[src/rtl/inelastic_pipe_ctrl.sv]
// Valid/ready sequencer for a chain of inelastic stage registers.
// Optional stall counter: define INELASTIC_PIPE_CTRL_STATS_EN.
module inelastic_pipe_ctrl #(
  parameter int depth_p = 3,
  localparam int count_width_p = $clog2(depth_p+1)
) (
  input  logic                     clk_i,
  input  logic                     reset_ni,
  input  logic                     valid_i,
  output logic                     ready_o,
  output logic                     valid_o,
  input  logic                     ready_i,
  input  logic                     flush_i,
  output logic [depth_p-1:0]       en_o,
  output logic [count_width_p-1:0] count_o,
  output logic [31:0]              stall_cnt_o
);

  logic [depth_p-1:0]       v_q, v_d;
  logic [depth_p-1:0]       rdy, in_v;
  logic [count_width_p-1:0] cnt_q, cnt_d;
  logic                     full_above;
  logic                     in_xfer, out_xfer;

  // rdy[k] is low only when stages k..last are all full and the sink stalls
  always_comb begin
    full_above = 1'b1;
    rdy        = '0;
    for (int k = depth_p-1; k >= 0; k--) begin
      full_above = full_above & v_q[k];
      rdy[k]     = ~full_above | ready_i;
    end
  end

  always_comb begin
    in_v    = '0;
    in_v[0] = valid_i;
    for (int k = 1; k < depth_p; k++) begin
      in_v[k] = v_q[k-1];
    end
  end

  assign en_o     = rdy & in_v & {depth_p{~flush_i}};
  assign ready_o  = rdy[0] & ~flush_i;
  assign valid_o  = v_q[depth_p-1];
  assign in_xfer  = valid_i & ready_o;
  assign out_xfer = valid_o & ready_i;
  assign count_o  = cnt_q;

  always_comb begin
    v_d   = (rdy & in_v) | (~rdy & v_q);
    cnt_d = cnt_q + count_width_p'(in_xfer)
                  - count_width_p'(out_xfer);
    if (flush_i) begin
      v_d   = '0;
      cnt_d = '0;
    end
  end

  always_ff @(posedge clk_i or negedge reset_ni) begin
    if (!reset_ni) begin
      v_q   <= '0;
      cnt_q <= '0;
    end else begin
      v_q   <= v_d;
      cnt_q <= cnt_d;
    end
  end

`ifdef INELASTIC_PIPE_CTRL_STATS_EN
  logic [31:0] stall_q, stall_d;

  // saturating; only reset clears it, flush leaves it alone
  always_comb begin
    stall_d = stall_q;
    if (valid_o && !ready_i && !(&stall_q)) begin
      stall_d = stall_q + 32'd1;
    end
  end

  always_ff @(posedge clk_i or negedge reset_ni) begin
    if (!reset_ni) begin
      stall_q <= '0;
    end else begin
      stall_q <= stall_d;
    end
  end

  assign stall_cnt_o = stall_q;
`else
  assign stall_cnt_o = '0;
`endif

endmodule

[config.mk]
export PLATFORM = asap7
export DESIGN_NAME = inelastic_pipe_ctrl
export DESIGN_NICKNAME = d
export VERILOG_FILES = /design/src/rtl/inelastic_pipe_ctrl.sv
export SDC_FILE = /design/constraint.sdc
export NUM_CORES = 1
export LEC_CHECK = 0
export BUFFER_PORTS_ARGS = -buffer_cell BUFx2_ASAP7_75t_R
export CAP_MARGIN = 15
export CORE_MARGIN = 1.2
export CORE_UTILIZATION = 44
export CORNER = WC
export CTS_CLUSTER_SIZE = 12
export DETAILED_ROUTE_END_ITERATION = 10
export GPL_ROUTABILITY_DRIVEN = 0
export HOLD_SLACK_MARGIN = 6.0
export PLACE_DENSITY_LB_ADDON = 0.3
export SYNTH_ARGS = -nofsm -noshare
export SYNTH_HDL_FRONTEND = slang
export SYNTH_SLANG_ARGS = --single-unit
[constraint.sdc]
# times in ps, capacitances in fF
create_clock -name clk_i -period 880 [get_ports clk_i]
set_input_delay 88 -clock clk_i [delete_from_list [all_inputs] [get_ports clk_i]]
set_output_delay 88 -clock clk_i [all_outputs]
set_load 0.5 [all_outputs]
# Yosys cells after proc, flatten, opt, wreduce, memory -nomap -nowiden
# Cells that the tools add are included.
dict set report word_totals {
  in_bits 5
  out_inout_bits 39
  wordCells 23
  regBits 5
}
dict set report op_classes {
  mux 2
  bitwise_logic 17
  addsub 2
}
# op n
set ops {}
lappend ops {{bitwise AND 3 bit} 3}
lappend ops {{bitwise AND 1 bit} 5}
lappend ops {{inverter 1 bit} 4}
lappend ops {{2-to-1 mux 3 bit} 1}
lappend ops {{inverter 3 bit} 1}
lappend ops {{bitwise OR 1 bit} 3}
lappend ops {{bitwise OR 3 bit} 1}
lappend ops {{adder 2 x 1 -> 2 bit} 1}
lappend ops {{2-to-1 mux 2 bit} 1}
lappend ops {{subtractor 2 x 1 -> 2 bit} 1}

# Depth between registers and ports, before layout
# Gate-level depths: netlist of the first run.
dict set report depth {
  ltp_word 9
  mapped_depth 6
  depth_no_buf 4
}

# Worst setup path before layout of the first run
# No wires, ideal clock.
dict set report synth_path {
  path_kind {reg2out}
  startpoint {register v_q[2]}
  endpoint {output en_o[0]}
  path_stages_with_launch 5
  required_time_ps 792.0
  arrival_time_ps 253.0
  setup_slack_ps 539.0
  path_buffers 2
  path_cell_list {DFFASRHQNx1 BUFx6f OR4x1 AND3x1 BUFx6f}
}
dict set report synth_between {
  elab_chain_len 6
}
# element line
set synth_lines {}
lappend synth_lines {{from (decl)} 19} ;# logic [depth_p-1:0] v_q, v_d;
lappend synth_lines {{from (signal assigned)} 65} ;# v_q <= v_d;
lappend synth_lines {{bitwise AND 1 bit (2 in a row)} 30} ;# full_above = full_above & v_q[k];
lappend synth_lines {{inverter 1 bit} 31} ;# rdy[k] = ~full_above | ready_i;
lappend synth_lines {{bitwise OR 1 bit} 31}
lappend synth_lines {{bitwise AND 3 bit (2 in a row)} 43} ;# assign en_o = rdy & in_v & {depth_p{~flush_i}};
lappend synth_lines {{to (decl)} 14} ;# output logic [depth_p-1:0] en_o,
# Every way passes these cells.

# Worst setup path in the final report of the first run
# Same ends and word-level chain as after synthesis.

==> results of run 1 <==
final timing paths:
kind,startpoint,to,slack [ps],cells after the start
hold reg to reg,v_q[0],v_q[1],93,1
hold / removal,reset_ni,v_q[0],28,1
setup reg to reg,v_q[2],count_o[0],520,4
setup / recovery,v_q[2],en_o[0],435,3
min in group clk_i,flush_i,v_q[0],61,2
max in group asynchronous,reset_ni,count_o[0],837,1
routing by layer:
| layer | share of wire [%] | vias up | wire length (microns) |
|---|---|---|---|
| M7 | 0 | - | 0 |
| M1 | - | 193 | - |
| M3 | 43 | 58 | 66 |
| M6 | 0 | 0 | 0 |
| M2 | 30 | 264 | 46 |
| M5 | 9.9 | 0 | 15 |
| M4 | 16 | 28 | 24 |
Yosys cell counts (2+ instances only):
master | count | share of area (%)
AOI21x1 | 4 | 6.2
OR3x1 | 3 | 3.5
AND3x1 | 3 | 3.5
BUFx2 | 34 | 33
DFFASRHQNx1 | 5 | 25
OA21x2 | 3 | 4.1
AND4x1 | 2 | 2.7
INVx1 | 7 | 4.1
BUFx6f | 2 | 3.9
cell type report:
cell class | count | area share (%)
timing repair buffer | 11 | 9.77
sequential | 5 | 23.1
tie | 37 | 19.7
inverter | 8 | 4.44
tap | 28 | 9.95
clock buffer | 4 | 3.55
multi-input combinational | 23 | 29.5
registers in the layout, indices dropped and copies added, names as in the netlist:
name and flops:
v_q 3, count_o 2
stage by stage:
step | hold slack [ps] | utilization (%) | worst slack [ps]
after global routing | 26.6 | 53.6 | 426
after global placement | 86.1 | 51.7 | 502
after detailed placement | 86.1 | 51.7 | 498
after CTS | 29.6 | 53.6 | 438
final | 27.7 | 53.6 | 435
after floorplan | 59.8 | - | 539
logic make-up after synthesis:
| group | after synthesis |
|---|---|
| AOI/OAI and AO/OA | 10 |
| buffers and inverters | 44 |
| DFF | 5 |
| other | 2 |
| and+or+nand+nor | 13 |
worst register-to-register path: cells and delay by family (launching register included):
| family | cells | stage delay (ps) |
|---|---|---|
| and+or+nand+nor | 3 | 177 |
| DFF | 1 | 121 |
| AOI/OAI and AO/OA | 1 | 32 |
power groups by stage:
stage	Clock (uW)	Combinational, uW	Sequential (uW)
2_1_floorplan	0	4.38	4.04
3_3_place_gp	0	3.09	4.14
3_5_place_dp	0	3.11	4.14
4_1_cts	5.76	3.12	4.08
5_1_grt	6.19	3.55	4.10
6_report	5.83	3.22	4.08
==> run_results.csv, run 1 <==
group,metric,value,unit
outcome,status,"finished clean",
detailed_routing,wl_per_cell,1.31,microns
die,io_pins,44,
timing,slew_violations,0,
synth,synthXorXnorAreaFrac,0,%
synth,ys_types,20,
layout,finalInstanceArea,8.21,sq um
clock_tree,cts_setup_buffers,0,
placement,detailed_place_hpwl,133,microns
clock_tree,insertion_delay,53,ps
clock_tree,cts_tree,"done",
synth,syn-cell-area,7.54,sq um
synth,synth-compound-area-share,16.1,%
synth,yosysSeqAreaShare,25.1,%
run,maxCapViolations,0,
detailed_routing,ant_nets,0,
layout,nFillCells,94,
timing,setup_viol,0,
synth,yosys.area_share.simple,16.1,%
layout,multi_input_area,2.42,sq um
detailed_routing,drc_errors,0,
worst_setup_path,cp_max_fo,8,
synth,synth_cells,74,
detailed_routing,viasPerCell,4.68,
global_routing,use_m3,8.38,%
clock_tree,cts-htree-levels,1,
power,switching_share,34.4,%
worst_setup_path,cp_top_family,"simple AND/OR/NAND/NOR gates",
worst_setup_path,worstSetupPathType,"flip-flop to primary output",
layout,n_antenna_cell,0,
power,switching_power,4.51,uW
die,num_rows,14,
placement,dp.cells,112,
detailed_routing,first_pass_iters,1,
global_routing,gr-usage-m4,2.70,%
global_routing,grt_pass1_vias,549,
layout,final_cell_mix,"TIELOx1, BUFx2, INVx1",
worst_setup_path,slowest_delay,126,ps
placement,io_buffers,11,
timing,max_freq,2250,MHz
layout,nets,94,
die,die_h,6.54,microns
power,p_comb_share,24.5,%
die,core-area,15.3,sq um
synth,synth_warnings,1,
timing,fin_crit,445,ps
layout,fin_cells,116,
timing,finalSetupTns,0,ps
global_routing,grt_pass1_wl,230,microns
worst_setup_path,cp_num_buf_inv,1,
worst_setup_path,slowest_stage,"DFFASRHQNx1",
global_routing,grt_max_degree,9,
power,p_leak,0.0679,uW
worst_setup_path,cp_cell_sequence,"OR4x1, AND3x1, BUFx2",
clock_tree,cts_resized,0,
worst_setup_path,critPathCaptureType,"primary output",
timing,min_period_over_period,50.6,%
worst_setup_path,arrival,357,ps
clock_tree,clk_pin_slew,21,ps
timing,rsz0062_at_grt,"false",
synth,syn_avg_cell_area,0.102,sq um
clock_tree,cts_hold_buf,0,
power,seq_power_share,31.1,%
global_routing,busiest_layer,"M3",
synth,synth_fa_ha_area_share,0,%
detailed_routing,routed_wl,152,microns
die,die_area,42.8,sq um
timing,hold_violations,0,
clock_tree,numCtsBuffers,3,
layout,layout-drive-gt1-share,26.1,%
power,p_clk_share,44.4,%
die,dieWidth,6.54,microns
global_routing,grt_usage,4.45,%
power,finalPower,13.1,uW
power,ir_worst_vdd,0.000324,V
timing,slew_headroom,69.6,%
synth,synth_comb_area_leader,"buffers and inverters",
synth,synth_ff_type,"DFFASRHQNx1",
placement,place_area,7.92,sq um
worst_hold_path,hold_path.class,"input port to async pin",
worst_setup_path,startpoint_type,"flip-flop",
worst_setup_path,worstPathRequired,792,ps
synth,async_flop_share,100,%
global_routing,grt_overflow,0,
clock_tree,cts_root_buf,"BUFx2",
clock_tree,clkSinkCount,5,
die,initial_utilization,49.2,%
timing,worst_pin_slew,97.4,ps
layout,area_delta_synth_final,8.90,%
clock_tree,cts_max_path_buffers,2,
timing,fin_skew,3.17,ps
power,p_int,8.56,uW
detailed_routing,drt_iter0_markers,0,
synth,ys_seq_elements,5,
power,pwr_density_cell,1600,mW/mm^2
global_routing,globalRoutem2Util,7.52,%
detailed_routing,via_count,543,
layout,regArea,1.90,sq um
layout,layout.cells.most_common,"TIELOx1",
No activity file was read; power rests on OpenSTA's default activity.
==> run 2: changes to the inputs <==
- ABC_AREA: default -> 1
- CORE_UTILIZATION: 44 -> 41
- clock period: 880 -> 466 ps (I/O delays scaled with it)
==> run_results.csv, run 2 <==
group,metric,value,unit
power,p_leak,0.0688,uW
worst_setup_path,cp_top_family,"simple AND/OR/NAND/NOR gates",
timing,max_freq,2790,MHz
synth,yosysTopAreaCell,"BUFx2",
die,die_area,44.2,sq um
placement,detailed_place_hpwl,126,microns
worst_setup_path,worstPathRequired,486,ps
synth,syn-cell-area,7.39,sq um
global_routing,grt_overflow,0,
worst_setup_path,rr_worst_depth,7,
layout,fin_cells,120,
worst_setup_path,arrival,378,ps
synth,ys_types,19,
synth,netlist.area_leader.share,32.5,%
layout,n_antenna_cell,0,
layout,top_register,"v_q",
die,dieWidth,6.65,microns
worst_setup_path,cp_max_fo,4,
synth,ys_top_cells_by_count,"BUFx2, INVx1, DFFASRHQNx1",
timing,rsz0062_at_grt,"false",
timing,fin_skew,1.49,ps
clock_tree,cts_max_path_buffers,2,
detailed_routing,viasPerCell,4.12,
power,ir_worst_vdd,0.000556,V
timing,min_period_over_period,76.9,%
detailed_routing,wl_m3,46,microns
worst_setup_path,slowest_delay,109,ps
worst_hold_path,hold_path.class,"input port to async pin",
power,finalPower,24.4,uW
layout,final_cell_mix,"TIELOx1, BUFx2, INVx1",
synth,yosysSeqAreaShare,25.6,%
clock_tree,insertion_delay,50,ps
detailed_routing,first_pass_iters,2,
detailed_routing,ant_nets,0,
detailed_routing,via_count,494,
die,core-area,16.8,sq um
detailed_routing,drc_errors,0,
global_routing,grt_usage,3.89,%
detailed_routing,wl_per_cell,1.10,microns
synth,yosysMostFrequentCell,"BUFx2",
global_routing,grt_pass1_vias,550,
synth,syn_avg_cell_area,0.103,sq um
timing,finalSetupTns,0,ps
synth,ys_seq_elements,5,
synth,synth_cells,72,
layout,utilization,50.8,%
outcome,status,"finished clean",
synth,synth_warnings,1,
timing,slew_violations,0,
detailed_routing,wl_m2,36,microns
worst_setup_path,timing.rr.start,"v_q[2]",
clock_tree,cts_root_buf,"BUFx2",
clock_tree,clkSinkCount,5,
layout,largest_reg_flops,3,
timing,fin_crit,358,ps
timing,setup_viol,0,
synth,synth_ff_type,"DFFASRHQNx1",
layout,layout.cells.most_common,"TIELOx1",
worst_setup_path,startpoint_type,"flip-flop",
global_routing,grt_pass1_wl,208,microns
layout,nets,96,
timing,slew_headroom,66.9,%
worst_setup_path,cpMostUsedCell,"OAI21x1",
detailed_routing,routed_wl,132,microns
timing,worst_pin_slew,106,ps
worst_setup_path,critPathCaptureType,"flip-flop",
die,io_pins,44,
layout,area_delta_synth_final,15.8,%
clock_tree,cts_tree,"done",
detailed_routing,drt_iter0_markers,2,
die,initial_utilization,43.9,%
placement,dp.cells,115,
worst_setup_path,rrSetupSlack,108,ps
detailed_routing,m4_length,28,microns
worst_setup_path,cp_cell_sequence,"NOR2x1, NAND2x1, OAI21x1, OAI21x1, AOI21x1, AND2x2, NOR2x2",
worst_setup_path,cp_num_buf_inv,0,
clock_tree,cts_setup_buffers,0,
worst_setup_path,worstReg2RegEnd,"count_o[1]",
clock_tree,clk_pin_slew,19,ps
synth,ys_top_cells_by_area,"BUFx2, DFFASRHQNx1, OAI21x1",
die,die_h,6.65,microns
worst_setup_path,slowest_stage,"DFFASRHQNx1",
worst_setup_path,worstSetupPathType,"flip-flop to flip-flop",
run,maxCapViolations,0,
global_routing,grt_max_degree,9,
synth,async_flop_share,100,%
placement,io_buffers,11,
power,pwr_density_cell,2850,mW/mm^2
timing,hold_violations,0,
clock_tree,numCtsBuffers,3,
die,num_rows,15,
clock_tree,cts-htree-levels,1,
layout,layout-drive-gt1-share,27.8,%
run 2: changes by cell type in the layout (fill, tap and decap cells not counted), moves of 2 or more:
cell     previous run  this run
AND2x2              1         3
AND3x1              3         1
AND4x1              2         0
NAND2x1             0         2
NOR2x1              1         3
OAI21x1             0         4
OR3x1               3         0
run 2: report_power, final:
part | internal [uW] | switching, uW
registers | 7.17 | 0.424
logic | 2.35 | 3.91
clock network | 6.68 | 3.82
run 2: area by class of cell:
cell class                      count  area [sq um]
Inverter                            8         0.365
Tap cell                           30         0.875
Fill cell                         122          8.28
Timing Repair Buffer               12         0.875
Multi-Input combinational cell     24          2.64
Clock buffer                        4         0.292
Sequential cell                     5          1.90
Tie cell                           37          1.62
run 2: routing by layer:
layer | GRT usage [%] | share of wire, %
M2 | 5.82 | 27
M3 | 6.26 | 35
M4 | 3.23 | 21
M5 | 4.54 | 16
M6 | 0 | 0
M7 | 0 | 0
run 2: cells by family (layout without fill, tap and decap cells):
logic type	Yosys count	in the layout	share of synthesized area, %
buffers and inverters	41	24	37.5
other	2	37	1.18
AND/OR/NAND/NOR	12	12	17.0
flip-flops	5	5	25.6
XOR/XNOR	1	1	2.17
AO/OA/AOI/OAI	11	11	16.6
run 2: timing repair:
item                       4_1_cts  5_1_grt
gates resized for setup          0        0
setup endpoints to repair        0        0
hold buffers                     1        0
hold endpoints to repair         5        0
run 2: worst max path at each step:
stage,startpoint,endpoint,slack [ps],cells after the start
2_1_floorplan,v_q[2],count_o[1],124,7
3_3_place_gp,v_q[2],count_o[1],112,7
3_5_place_dp,v_q[2],count_o[1],107,7
4_1_cts,v_q[2],count_o[1],105,7
5_1_grt,v_q[2],count_o[1],93,7
6_report,v_q[2],count_o[1],108,7
run 2: worst reg2reg max path, delay by kind of cell (launching register included):
family             cells  stage delay [ps]
AOI/OAI and AO/OA      3               94
DFF                    1              109
and+or+nand+nor        4              125
run 2: through the flow:
stage | instance area [sq um] | hold WS [ps] | setup slack [ps]
CTS | 8.56 | 10.7 | 105
finish | 8.56 | 10.6 | 108
global route | 8.56 | 9.67 | 93.3
floorplan | 8.92 | 18.4 | 124
global placement | 8.19 | 43.8 | 112
detailed placement | 8.19 | 44.0 | 107
==> run 3: changes to the inputs <==
- clock period: 466 -> 350 ps (I/O delays scaled with it)
==> run_results.csv, run 3 (synthesis gave the netlist of run 2 again) <==
group,metric,value,unit
worst_setup_path,cp_max_fo,4,
global_routing,grt_max_degree,8,
power,p_leak,0.0860,uW
clock_tree,cts_tree,"done",
timing,slew_headroom,75.7,%
layout,top_register,"v_q",
timing,min_period_over_period,103,%
detailed_routing,wl_per_cell,1.05,microns
detailed_routing,ant_nets,0,
power,pwr_density_cell,3590,mW/mm^2
global_routing,grt_overflow,0,
layout,layout.cells.most_common,"TIELOx1",
power,ir_worst_vdd,0.000722,V
layout,layout-drive-gt1-share,35.4,%
global_routing,grt_usage,3.82,%
outcome,status,"finished, violations left",
detailed_routing,routed_wl,136,microns
die,dieWidth,6.65,microns
die,die_area,44.2,sq um
run,maxCapViolations,0,
layout,largest_reg_flops,3,
worst_setup_path,worstPathRequired,315,ps
clock_tree,cts_root_buf,"BUFx2",
layout,n_antenna_cell,0,
outcome,violations,"negative setup slack",
timing,worst_pin_slew,77.8,ps
die,core-area,16.8,sq um
worst_setup_path,rrSetupSlack,4,ps
layout,final_cell_mix,"TIELOx1, BUFx2, INVx1",
die,initial_utilization,43.9,%
clock_tree,cts-htree-levels,1,
layout,area_delta_synth_final,25.6,%
die,io_pins,44,
timing,fin_skew,2.39,ps
layout,utilization,55.2,%
clock_tree,numCtsBuffers,3,
worst_setup_path,startpoint_type,"flip-flop",
detailed_routing,via_count,535,
layout,nets,105,
placement,place_area,8.63,sq um
timing,whs,22.9,ps
detailed_routing,drc_errors,0,
detailed_routing,viasPerCell,4.15,
detailed_routing,drt_iter0_markers,12,
global_routing,grt_pass1_wl,199,microns
worst_setup_path,critPathCaptureType,"primary output",
die,die_h,6.65,microns
layout,nFillCells,108,
die,num_rows,15,
clock_tree,clk_pin_slew,17,ps
timing,setup_slack,-9.27,ps
worst_setup_path,arrival,324,ps
timing,fin_crit,359,ps
timing,setup_viol,1,
timing,max_freq,2780,MHz
placement,detailed_place_hpwl,126,microns
worst_hold_path,hold_path.class,"input port to async pin",
timing,rsz0062_at_grt,"true",
timing,hold_violations,0,
global_routing,grt_pass1_vias,535,
layout,fin_cells,129,
clock_tree,insertion_delay,51,ps
clock_tree,cts_max_path_buffers,2,
placement,dp.cells,121,
timing,slew_violations,0,
detailed_routing,first_pass_iters,2,
placement,io_buffers,11,
clock_tree,clkSinkCount,5,
layout,finalInstanceArea,9.29,sq um
worst_setup_path,worstSetupPathType,"flip-flop to primary output",
-- run 3: final cells by class --
class / instances / area, sq um / area share (%)
tie cells: 37 / 1.62 / 17.4
repair buffers: 21 / 1.59 / 17.1
well taps: 30 / 0.875 / 9.42
clock buffers: 4 / 0.292 / 3.14
inverters: 8 / 0.379 / 4.08
flip-flops and latches: 5 / 1.90 / 20.4
multi-input cells: 24 / 2.64 / 28.4
-- run 3: per-layer routing --
metal  wire [microns]  global-route usage (%)  share of wire, %
M5                 22                    5.24                16
M3                 52                    6.04                38
M4                 25                    3.33                18
M7                  0                       0                 0
M6                  0                       0                 0
M2                 35                    5.03                26
-- run 3: stage by stage --
step / total power, uW / TNS [ps] / worst slack, ps
6_report: 33.4 / -9.27 / -9.27
2_1_floorplan: 20.3 / 0 / 8.32
3_3_place_gp: 18.8 / 0 / 5.33
5_1_grt: 35.5 / -44.9 / -25.6
4_1_cts: 33.2 / -12.1 / -12.1
3_5_place_dp: 18.9 / 0 / 3.50
-- run 3: critical path, stage by stage (launching register included) --
cell,delay (ps)
DFFASRHQNx1,109
NOR2x1,38
NAND2x1,34
OAI21x1,23
BUFx3,31
NOR2x1,13
BUFx3,24
-- run 3: path summary, 6_finish.rpt --
kind / start / endpoint / cells past startpoint
min in group clk_i: valid_i / v_q[0] / 3
hold / removal: reset_ni / v_q[1] / 3
setup / recovery: v_q[2] / en_o[0] / 6
setup reg to reg: v_q[2] / count_o[1] / 6
max in group asynchronous: reset_ni / count_o[1] / 3
hold reg to reg: count_o[0] / count_o[0] / 3
-- run 3: report_power, final --
| part | internal (uW) | total [uW] | switching, uW |
|---|---|---|---|
| registers | 9.55 | 10.1 | 0.559 |
| logic | 3.97 | 9.46 | 5.42 |
| clock network | 8.88 | 13.8 | 4.89 |
-- run 3: timing repair --
| item | in CTS | in global routing |
|---|---|---|
| endpoints found under the hold margin | 5 | 0 |
| hold buffers | 2 | 0 |
| gates resized for setup | 3 | 1 |
| setup buffers | 1 | 1 |
| gates cloned | 0 | 0 |
| pin swaps | 6 | 0 |
| endpoints found under the setup margin | 1 | 3 |
